[config.mk]
export PLATFORM = ihp-sg13g2
export DESIGN_NAME = scan_decoder
export DESIGN_NICKNAME = d
export VERILOG_FILES = /design/src/rtl/scan_decoder.sv
export SDC_FILE = /design/constraint.sdc
export NUM_CORES = 1
export LEC_CHECK = 0
export ABC_AREA = 0
export BUFFER_PORTS_ARGS = -buffer_cell sg13g2_buf_2
export CORE_AREA = 25 25 88 91
export CTS_CLUSTER_SIZE = 4
export DETAILED_ROUTE_END_ITERATION = 10
export DIE_AREA = 0 0 113 116
export PLACE_DENSITY = 0.57
export SLEW_MARGIN = 20
export SYNTH_ARGS = -nofsm -noshare
export SYNTH_HDL_FRONTEND = slang
export SYNTH_SLANG_ARGS = --single-unit
[constraint.sdc]
create_clock -name clk -period 1 [get_ports clk]
set_input_delay 0.2 -clock clk [delete_from_list [all_inputs] [get_ports clk]]
set_output_delay 0.2 -clock clk [all_outputs]
set_load 0.02 [all_outputs]
[src/rtl/scan_decoder.sv]
// Registered one-hot decoder with latched direct selection and an
// automatic scan mode that walks the active channel with a dwell time.
module scan_decoder #(
    parameter int SEL_W  = 2,
    parameter int HOLD_W = 4
) (
    input  logic                    clk,
    input  logic                    rst_n,
    input  logic                    enable,
    input  logic                    mode,
    input  logic [SEL_W-1:0]        in,
    input  logic                    in_valid,
    input  logic [HOLD_W-1:0]       hold,
    output logic [(2**SEL_W)-1:0]   out,
    output logic [SEL_W-1:0]        idx,
    output logic                    wrap
);

    localparam int OUT_W = 2**SEL_W;
    localparam logic [SEL_W-1:0] LAST = '1;

    typedef enum logic [1:0] {
        IDLE   = 2'd0,
        DIRECT = 2'd1,
        SCAN   = 2'd2
    } state_t;

    state_t             state, state_n;
    logic [SEL_W-1:0]   idx_n;
    logic [HOLD_W-1:0]  cnt, cnt_n;
    logic [OUT_W-1:0]   out_n;
    logic               wrap_n;

    always_ff @(posedge clk or negedge rst_n) begin
        if (!rst_n) begin
            state <= IDLE;
            idx   <= '0;
            cnt   <= '0;
            out   <= '0;
            wrap  <= 1'b0;
        end else begin
            state <= state_n;
            idx   <= idx_n;
            cnt   <= cnt_n;
            out   <= out_n;
            wrap  <= wrap_n;
        end
    end

    // idx and cnt deliberately survive an enable drop
    always_comb begin
        state_n = state;
        idx_n   = idx;
        cnt_n   = cnt;
        if (!enable) begin
            state_n = IDLE;
        end else begin
            unique case (state)
                IDLE: begin
                    if (mode) begin
                        state_n = SCAN;
                        idx_n   = in;
                        cnt_n   = hold;
                    end else if (in_valid) begin
                        state_n = DIRECT;
                        idx_n   = in;
                    end
                end
                DIRECT: begin
                    if (mode) begin
                        state_n = SCAN;
                        cnt_n   = hold;
                    end else if (in_valid) begin
                        idx_n = in;
                    end
                end
                SCAN: begin
                    if (!mode) begin
                        state_n = DIRECT;
                        if (in_valid)
                            idx_n = in;
                    end else if (cnt == '0) begin
                        idx_n = idx + 1'b1;
                        cnt_n = hold;
                    end else begin
                        cnt_n = cnt - 1'b1;
                    end
                end
                default: state_n = IDLE;
            endcase
        end
    end

    // out is built from the next index only, so it is never two-hot
    always_comb begin
        out_n = '0;
        if (state_n != IDLE)
            out_n[idx_n] = 1'b1;
        wrap_n = enable && (state == SCAN) && mode
               && (cnt == '0) && (idx == LAST);
    end

endmodule
==> results of run 1 <==
## cell families after synthesis
logic type | Yosys count | share of synthesized area [%]
compound gates | 21 | 16.1
xor+xnor | 2 | 2.24
simple gates | 39 | 28.6
flops | 13 | 49.2
buf+inv | 8 | 3.79
## where the power goes
group | switching [uW] | total [uW] | internal, uW
clock | 103 | 166 | 63.3
sequential | 30.9 | 828 | 797
combinational | 170 | 309 | 139
total | 304 | 1300 | 999
## state kept, by name, indices dropped and copies added (netlist names)
name / count
cnt: 4
wrap: 1
state: 2
out: 4
idx: 2
## placed cells by master (no fill, tap or decap), types with 3 or more instances in the layout
cell,instances
nor3_1,5
nand3_1,3
buf_1,17
a21oi_2,4
dfrbpq_1,11
nor2_1,6
a21oi_1,4
o21ai_1,9
inv_1,6
nand2b_1,3
buf_2,29
nand2_1,7
nor2b_1,3
## tightest hold or removal path: cells and delay by family
family	cells	cell delay [ns]
buf+inv	1	0.06
compound gates	1	0.05
simple gates	1	0.03
## metal layers
layer   track usage (%)  vias to the layer above  part of all wire (%)
Metal1                -                      388                     -
Metal3             4.40                        4                    42
Metal4                0                        0                  0.66
Metal5                0                        -                     0
Metal2             7.88                      290                    57
## cell type report
class	count	area (sq um)	share of cell area, %
flip-flops and latches	13	640	37.4
multi-input cells	62	644	37.6
repair buffers	43	359	21.0
inverters	6	34.5	2.01
clock inverters	1	5.44	0.318
clock buffers	3	27.2	1.59
## repair_timing
action | CTS | global route
setup buffers | 6 | 4
endpoints found under the setup margin | 5 | 10
endpoints found under the hold margin | 0 | 0
gates resized for setup | 4 | 6
pin swaps | 3 | 7
## per-stage QoR
stage | total power (uW) | TNS [ns]
after floorplan | 996 | 0
after global placement | 1120 | -0.0948
after detailed placement | 1130 | -0.224
after CTS | 1300 | -0.450
after global routing | 1370 | -0.862
final | 1300 | -0.247
## worst min path at each step
| stage | start | endpoint | slack (ns) | cells after the start |
|---|---|---|---|---|
| global route | hold[3] | cnt[3] | 0.19 | 3 |
| global placement | idx[1] | wrap | 0.31 | 2 |
| finish | hold[3] | cnt[3] | 0.19 | 3 |
| floorplan | mode | state[0] | 0.26 | 1 |
| CTS | hold[3] | cnt[3] | 0.19 | 3 |
| detailed placement | idx[1] | wrap | 0.30 | 2 |
==> flow_summary.yaml, run 1 <==
route:
  vias_per_cell: 5.33
  wl_metal2_microns: 1480
  drtPass1Iterations: 4
  first_iter_violations: 28
  metal4_length_microns: 17
  wl_per_cell_microns: 20.2
  route.final.wire_length_microns: 2590
  vias: 682
  routed-wl-metal3_microns: 1090
  antenna_left: 0
  drc: 0
placed_design:
  place_area_sq_mm: 0.00161
  portBuffers: 17
  routabilityCongestion: 0.498
  dp_hpwl_microns: 2110
  placed_cells: 121
  post-place-ws_ns: -0.0646
die:
  dieArea_sq_mm: 0.0131
  start_util_pct: 32.3
  boundaryPins: 18
  tap_cells: 0
  coreArea_sq_mm: 0.00401
  num_rows: 17
  fp.dieH_microns: 116
  die_w_microns: 113
timing:
  period_minus_slack_ns: 1.09
  fin_crit_sh_pct: 109
  final-hold-violation-count: 0
  timing.fmax_mhz: 919
  finalHoldWorstSlack_ns: 0.189
  rsz0062_at_grt: "true"
  slew_violations: 0
  fin_ws_ns: -0.0878
  drv_fanout: 0
  fin_skew_ns: 0.00714
  slew_headroom_pct: 92.8
  worst_pin_slew_ns: 0.180
  setup_viol_count_final: 5
synthesis:
  synth-main-ff-cell: "dfrbpq_1"
  ys_warn_count: 1
  synthTopCellsByArea: "dfrbpq_1, o21ai_1, a21oi_1"
  yosysMostFrequentCell: "dfrbpq_1"
  yosysSeqAreaShare_pct: 49.2
  synth_top_area_cell: "dfrbpq_1"
  netlist_instances: 83
  syn_avg_cell_area_sq_um: 15.6
  netlist_area_sq_mm: 0.00129
  synth_seq_cells: 13
  synth_nets: 94
  synth_top_area_share_pct: 49.2
  ys_top_cells_by_count: "dfrbpq_1, o21ai_1, a21oi_1, nand2_1, nor2_1"
  synthDistinctLibCells: 23
layout:
  drive_gt1_share_pct: 32.8
  stdcell_area_sq_mm: 0.00171
  fin_util_pct: 42.7
  fill_cells: 269
  nNetsFinal: 140
  diodes: 0
  layout.cells.non_filler: 128
  area_growth_pct: 32.3
critical_path:
  crit_path_max_fanout: 3
  critPathLaunchType: "flip-flop"
  worstPathCellList: "nor4_2, buf_2, xnor2_1, a21oi_2, nor3_2, inv_2, buf_2, a21oi_2"
  timing.rr.start: "cnt[2]"
  worstPathRequired_ns: 1.05
  cp-startpoint: "cnt[2]"
  rr_worst_depth: 8
  cp_slowest_cell: "dfrbpq_2"
  endpoint: "out[2]"
  r2r_end: "out[2]"
  cpLargestDelayFamily: "simple AND/OR/NAND/NOR gates"
  cpPeakStageDelay_ns: 0.21
  critPathBufInv: 3
  arrival_ns: 1.14
  r2r_slack_ns: -0.09
  worstSetupPathType: "reg2reg"
  worst-path-stages: 8
  worstSetupEndpointType: "flip-flop"
global_routing:
  grt_overflow_total: 0
  track_usage_pct: 2.98
  grt_pass1_vias: 737
  grt_first_pass_wirelength_microns: 4460
  grt_max_degree: 9
  antenna_found_initial: 0
clock_tree:
  cts_tree: "built"
  cts_sinks: 13
  htreeDepth: 1
  clkTransAtPathRegs_ns: 0.08
  clock_latency_ns: 0.17
  cts_buffer_depth: 2
  numCtsBuffers: 3
  hold_buffers: 0
  cts-root-buf: "buf_2"
pwr:
  p_leak_uw: 0.149
  ir_drop_mv: 5.45
  power_density_mw_per_mm2: 762
run_status:
  violations: "setup timing"
  status: "finished with violations"
worst_hold_path:
  hp-class: "in2reg"
job:
  maxCapViolations: 0
(Power assumes the default switching activity.)
==> run 2, diff against run 1 <==
--- a/config.mk
+++ b/config.mk
@@ -6,7 +6,7 @@
 export NUM_CORES = 1
 export LEC_CHECK = 0
 export ABC_AREA = 0
-export BUFFER_PORTS_ARGS = -buffer_cell sg13g2_buf_2
+export BUFFER_PORTS_ARGS = -buffer_cell sg13g2_buf_4
 export CORE_AREA = 25 25 88 91
 export CTS_CLUSTER_SIZE = 4
 export DETAILED_ROUTE_END_ITERATION = 10
==> run 2 against run 1 <==
Compared with the run above: global-route usage fell by 0.078 points; clock-buffer cell count did not move; largest cell class is now sequential cells; sequential cell count did not move; register-to-register slack got worse by 0.03 ns; sequential share of layout area fell by 0.85 points; sequential power barely moved; clock power barely moved; critical path depth fell by 2; first-iteration DRC count fell by 21%; via count rose by 3.5%; maximum frequency fell by 2.7%; the run still ends with setup timing unresolved.
==> flow_summary.yaml, run 2 (synthesis gave the netlist of run 1 again) <==
global_routing:
  grt_overflow_total: 0
  grt_max_degree: 9
  antenna_found_initial: 0
  grt_first_pass_wirelength_microns: 4260
  track_usage_pct: 2.90
  grt_pass1_vias: 723
run_status:
  status: "finished with violations"
  violations: "setup timing"
placed_design:
  routabilityCongestion: 0.494
  placed_cells: 117
  post-place-ws_ns: -0.0847
  place_area_sq_mm: 0.00168
  dp_hpwl_microns: 2140
  portBuffers: 17
route:
  wl_per_cell_microns: 21.1
  metal4_length_microns: 71
  vias: 706
  drc: 0
  route.final.wire_length_microns: 2600
  drtPass1Iterations: 4
  wl_metal2_microns: 1420
  first_iter_violations: 22
  antenna_left: 0
  vias_per_cell: 5.74
  routed-wl-metal3_microns: 1100
critical_path:
  cp_slowest_cell: "nor4_2"
  crit_path_max_fanout: 3
  critPathLaunchType: "flip-flop"
  worstSetupEndpointType: "flip-flop"
  timing.rr.start: "cnt[3]"
  worstPathCellList: "nor4_2, nand3b_1, xnor2_1, buf_1, a21oi_2, a21oi_2"
  r2r_slack_ns: -0.12
  crit_path_frequent_cell: "a21oi_2"
  arrival_ns: 1.17
  worstSetupPathType: "reg2reg"
  cpPeakStageDelay_ns: 0.22
  rr_worst_depth: 6
  worstPathRequired_ns: 1.05
  r2r_end: "out[3]"
pwr:
  p_leak_uw: 0.149
  ir_drop_mv: 3.21
  power_density_mw_per_mm2: 746
clock_tree:
  cts_buffer_depth: 2
  clock_latency_ns: 0.18
  cts_sinks: 13
  cts_tree: "built"
  hold_buffers: 0
  clkTransAtPathRegs_ns: 0.08
  numCtsBuffers: 3
  htreeDepth: 1
  cts-root-buf: "buf_2"
worst_hold_path:
  holdPathEnd: "state[0]"
  hp-class: "in2reg"
  hold_start: "mode"
  hold_path_depth: 2
timing:
  fin_skew_ns: 0.00979
  slew_headroom_pct: 92.1
  fin_crit_sh_pct: 112
  timing.fmax_mhz: 895
  setup_viol_count_final: 5
  slew_violations: 0
  worst_pin_slew_ns: 0.199
  period_minus_slack_ns: 1.12
  fin_ws_ns: -0.118
  drv_fanout: 0
  final-hold-violation-count: 0
  rsz0062_at_grt: "true"
  setup_tns_ns: -0.554
die:
  fp.dieH_microns: 116
  dieArea_sq_mm: 0.0131
  coreArea_sq_mm: 0.00401
  tap_cells: 0
  die_w_microns: 113
  start_util_pct: 32.3
  num_rows: 17
  boundaryPins: 18
layout:
  stdcell_area_sq_mm: 0.00175
  largest_registers: "cnt (4), out (4)"
  area_growth_pct: 35.3
  layout.cells.non_filler: 123
  final_common_cell: "buf_4"
  fill_cells: 259
  nNetsFinal: 135
  diodes: 0
  drive_gt1_share_pct: 28.5
  final_cell_mix: "buf_4, buf_1, dfrbpq_1, o21ai_1, nand2_1"
job:
  maxCapViolations: 0
-- run 2: final cells by class --
cell class | count | area [sq um] | share of cell area [%]
repair buffers | 38 | 412 | 23.5
multi-input cells | 62 | 631 | 36.1
inverters | 6 | 34.5 | 1.97
clock buffers | 3 | 27.2 | 1.55
clock inverters | 1 | 5.44 | 0.311
flip-flops and latches | 13 | 640 | 36.6
-- run 2: per-layer routing --
layer   vias up  share of wire, %  GRT usage (%)
Metal1      380                 -              -
Metal2      317                55           7.56
Metal3        9                43           4.37
Metal4        0               2.7              0
Metal5        -                 0              0
-- run 2: stage by stage --
step / hold WS, ns / power (uW) / utilization (%)
6_report: 0.173 / 1310 / 43.7
4_1_cts: 0.168 / 1310 / 43.3
2_1_floorplan: 0.259 / 996 / -
5_1_grt: 0.158 / 1370 / 43.7
3_3_place_gp: 0.296 / 1140 / 41.9
3_5_place_dp: 0.300 / 1140 / 41.9
-- run 2: timing repair --
item                       CTS  global route
pin swaps                    0             3
gates resized for setup      4             1
setup buffers                1             1
setup endpoints to repair    6             7
-- run 2: worst max path at each step --
stage                start     end  slack [ns]  depth (start not counted)
floorplan           cnt[2]  out[0]       0.009                          5
global placement    cnt[3]  out[0]        -0.1                          5
detailed placement  cnt[3]  out[0]       -0.08                          5
CTS                 cnt[3]  out[0]       -0.12                          5
global route        cnt[3]  out[0]       -0.21                          5
finish              cnt[3]  out[3]       -0.12                          6
-- run 2: power breakdown --
group	internal, uW	switching [uW]
Sequential	797	29.2
Combinational	148	164
Clock	63.4	105
-- run 2: worst max-delay path: cells and delay by family (launching register included) --
family                    cells  cell delay (ns)
and+or+nand+nor               2             0.38
xor gates and xnor gates      1             0.13
buffers and inverters         1             0.09
DFF                           1             0.21
AOI/OAI and AO/OA             2             0.19
==> run 3, diff against run 2 <==
--- a/config.mk
+++ b/config.mk
@@ -11,6 +11,7 @@
 export CTS_CLUSTER_SIZE = 4
 export DETAILED_ROUTE_END_ITERATION = 10
 export DIE_AREA = 0 0 113 116
+export MAX_ROUTING_LAYER = Metal4
 export PLACE_DENSITY = 0.57
 export SLEW_MARGIN = 20
 export SYNTH_ARGS = -nofsm -noshare
==> run 3 against run 2 <==
Compared with the run above: the run still ends with setup timing unresolved; clock skew barely moved; cell area rose by 0.31%; non-clock buffer count rose by 1; worst setup slack improved by 0.0029 ns; first-iteration DRC count rose by 4.5%; clock power barely moved; highest routed layer unchanged.
==> flow_summary.yaml, run 3 (synthesis gave the netlist of run 1 again) <==
run_status:
  status: "finished with violations"
  violations: "setup timing"
global_routing:
  grt_first_pass_wirelength_microns: 4260
  grt_pass1_vias: 731
  antenna_found_initial: 0
  grt_overflow_total: 0
  track_usage_pct: 4.00
  grt_max_degree: 9
die:
  boundaryPins: 18
  num_rows: 17
  fp.dieH_microns: 116
  coreArea_sq_mm: 0.00401
  start_util_pct: 32.3
  dieArea_sq_mm: 0.0131
  die_w_microns: 113
  tap_cells: 0
clock_tree:
  cts_tree: "built"
  cts_sinks: 13
  clkTransAtPathRegs_ns: 0.08
  htreeDepth: 1
  cts-root-buf: "buf_2"
  clock_latency_ns: 0.18
  numCtsBuffers: 3
  hold_buffers: 0
  cts_buffer_depth: 2
placed_design:
  placed_cells: 117
  portBuffers: 17
  dp_hpwl_microns: 2140
  routabilityCongestion: 0.609
layout:
  fill_cells: 261
  final_cell_mix: "buf_1, buf_4, dfrbpq_1, o21ai_1, nand2_1"
  layout.cells.non_filler: 124
  drive_gt1_share_pct: 27.4
  final_common_cell: "buf_1"
  area_growth_pct: 35.8
  diodes: 0
  nNetsFinal: 136
  largest_registers: "cnt (4), out (4)"
  fin_util_pct: 43.8
route:
  route.final.wire_length_microns: 2600
  drc: 0
  vias_per_cell: 5.60
  drtPass1Iterations: 4
  first_iter_violations: 23
  metal4_length_microns: 39
  vias: 694
  routed-wl-metal3_microns: 1090
  wl_metal2_microns: 1470
  wl_per_cell_microns: 21.0
  antenna_left: 0
critical_path:
  cpPeakStageDelay_ns: 0.22
  critPathLaunchType: "flip-flop"
  crit_path_frequent_cell: "a21oi_2"
  worstPathCellList: "nor4_2, nand3b_1, xnor2_1, buf_1, a21oi_2, a21oi_2"
  worstSetupPathType: "reg2reg"
  worstSetupEndpointType: "flip-flop"
  arrival_ns: 1.17
  worstPathRequired_ns: 1.05
  critPathBufInv: 1
  crit_path_max_fanout: 3
  cp_slowest_cell: "nor4_2"
  cpLargestDelayFamily: "simple AND/OR/NAND/NOR gates"
timing:
  rsz0062_at_grt: "true"
  worst_pin_slew_ns: 0.198
  timing.fmax_mhz: 897
  fin_skew_ns: 0.00976
  slew_violations: 0
  drv_fanout: 0
  setup_tns_ns: -0.522
  slew_headroom_pct: 92.1
  setup_viol_count_final: 5
  final-hold-violation-count: 0
  fin_ws_ns: -0.115
  period_minus_slack_ns: 1.11
  finalHoldWorstSlack_ns: 0.173
  fin_crit_sh_pct: 111
pwr:
  power_density_mw_per_mm2: 745
  ir_drop_mv: 3.20
  p_leak_uw: 0.149
  power_uw: 1310
worst_hold_path:
  hp-class: "in2reg"
job:
  maxCapViolations: 0
run 3: timing repair:
action                                  4_1_cts  5_1_grt
setup buffers                                 1        2
endpoints found under the setup margin        6        7
gates resized for setup                       4        1
pin swaps                                     0        3
run 3: path summary, 6_finish.rpt:
| kind | start | to | slack, ns | depth (start not counted) |
|---|---|---|---|---|
| hold reg to reg | idx[1] | wrap | 0.30 | 2 |
| hold / removal | mode | state[0] | 0.17 | 2 |
| min in group asynchronous | rst_n | wrap | 0.23 | 1 |
| max in group asynchronous | rst_n | state[1] | 0.60 | 2 |
| setup reg to reg | cnt[3] | out[3] | -0.11 | 6 |
| setup / recovery | cnt[3] | out[3] | -0.11 | 6 |
run 3: cell type report:
cell class	instances	area [sq um]	area share, %
sequential	13	640	36.5
multi-input combinational	62	631	36.0
timing repair buffer	39	417	23.8
inverter	6	34.5	1.96
clock buffer	3	27.2	1.55
clock inverter	1	5.44	0.310
run 3: worst reg2reg max path: stages (launching register included):
cell      delay [ns]
dfrbpq_1        0.21
nor4_2          0.22
nand3b_1        0.16
xnor2_1         0.13
buf_1           0.09
a21oi_2         0.11
a21oi_2         0.08
run 3: metrics by stage:
step | setup WS, ns | area [sq um]
after floorplan | 0.00874 | 1300
after global placement | -0.0962 | 1680
after detailed placement | -0.0847 | 1680
after CTS | -0.116 | 1740
after global routing | -0.212 | 1760
final | -0.115 | 1760
run 3: power by group:
part           internal [uW]  switching [uW]  total, uW
sequential               797            29.5        826
clock                   63.4             105        168
combinational            149             165        313
run 3: per-layer routing:
layer | up-vias | share of wire, % | track usage (%)
Metal5 | - | 0 | -
Metal4 | 0 | 1.5 | 0
Metal3 | 6 | 42 | 4.37
Metal2 | 306 | 56 | 7.52
Metal1 | 382 | - | -
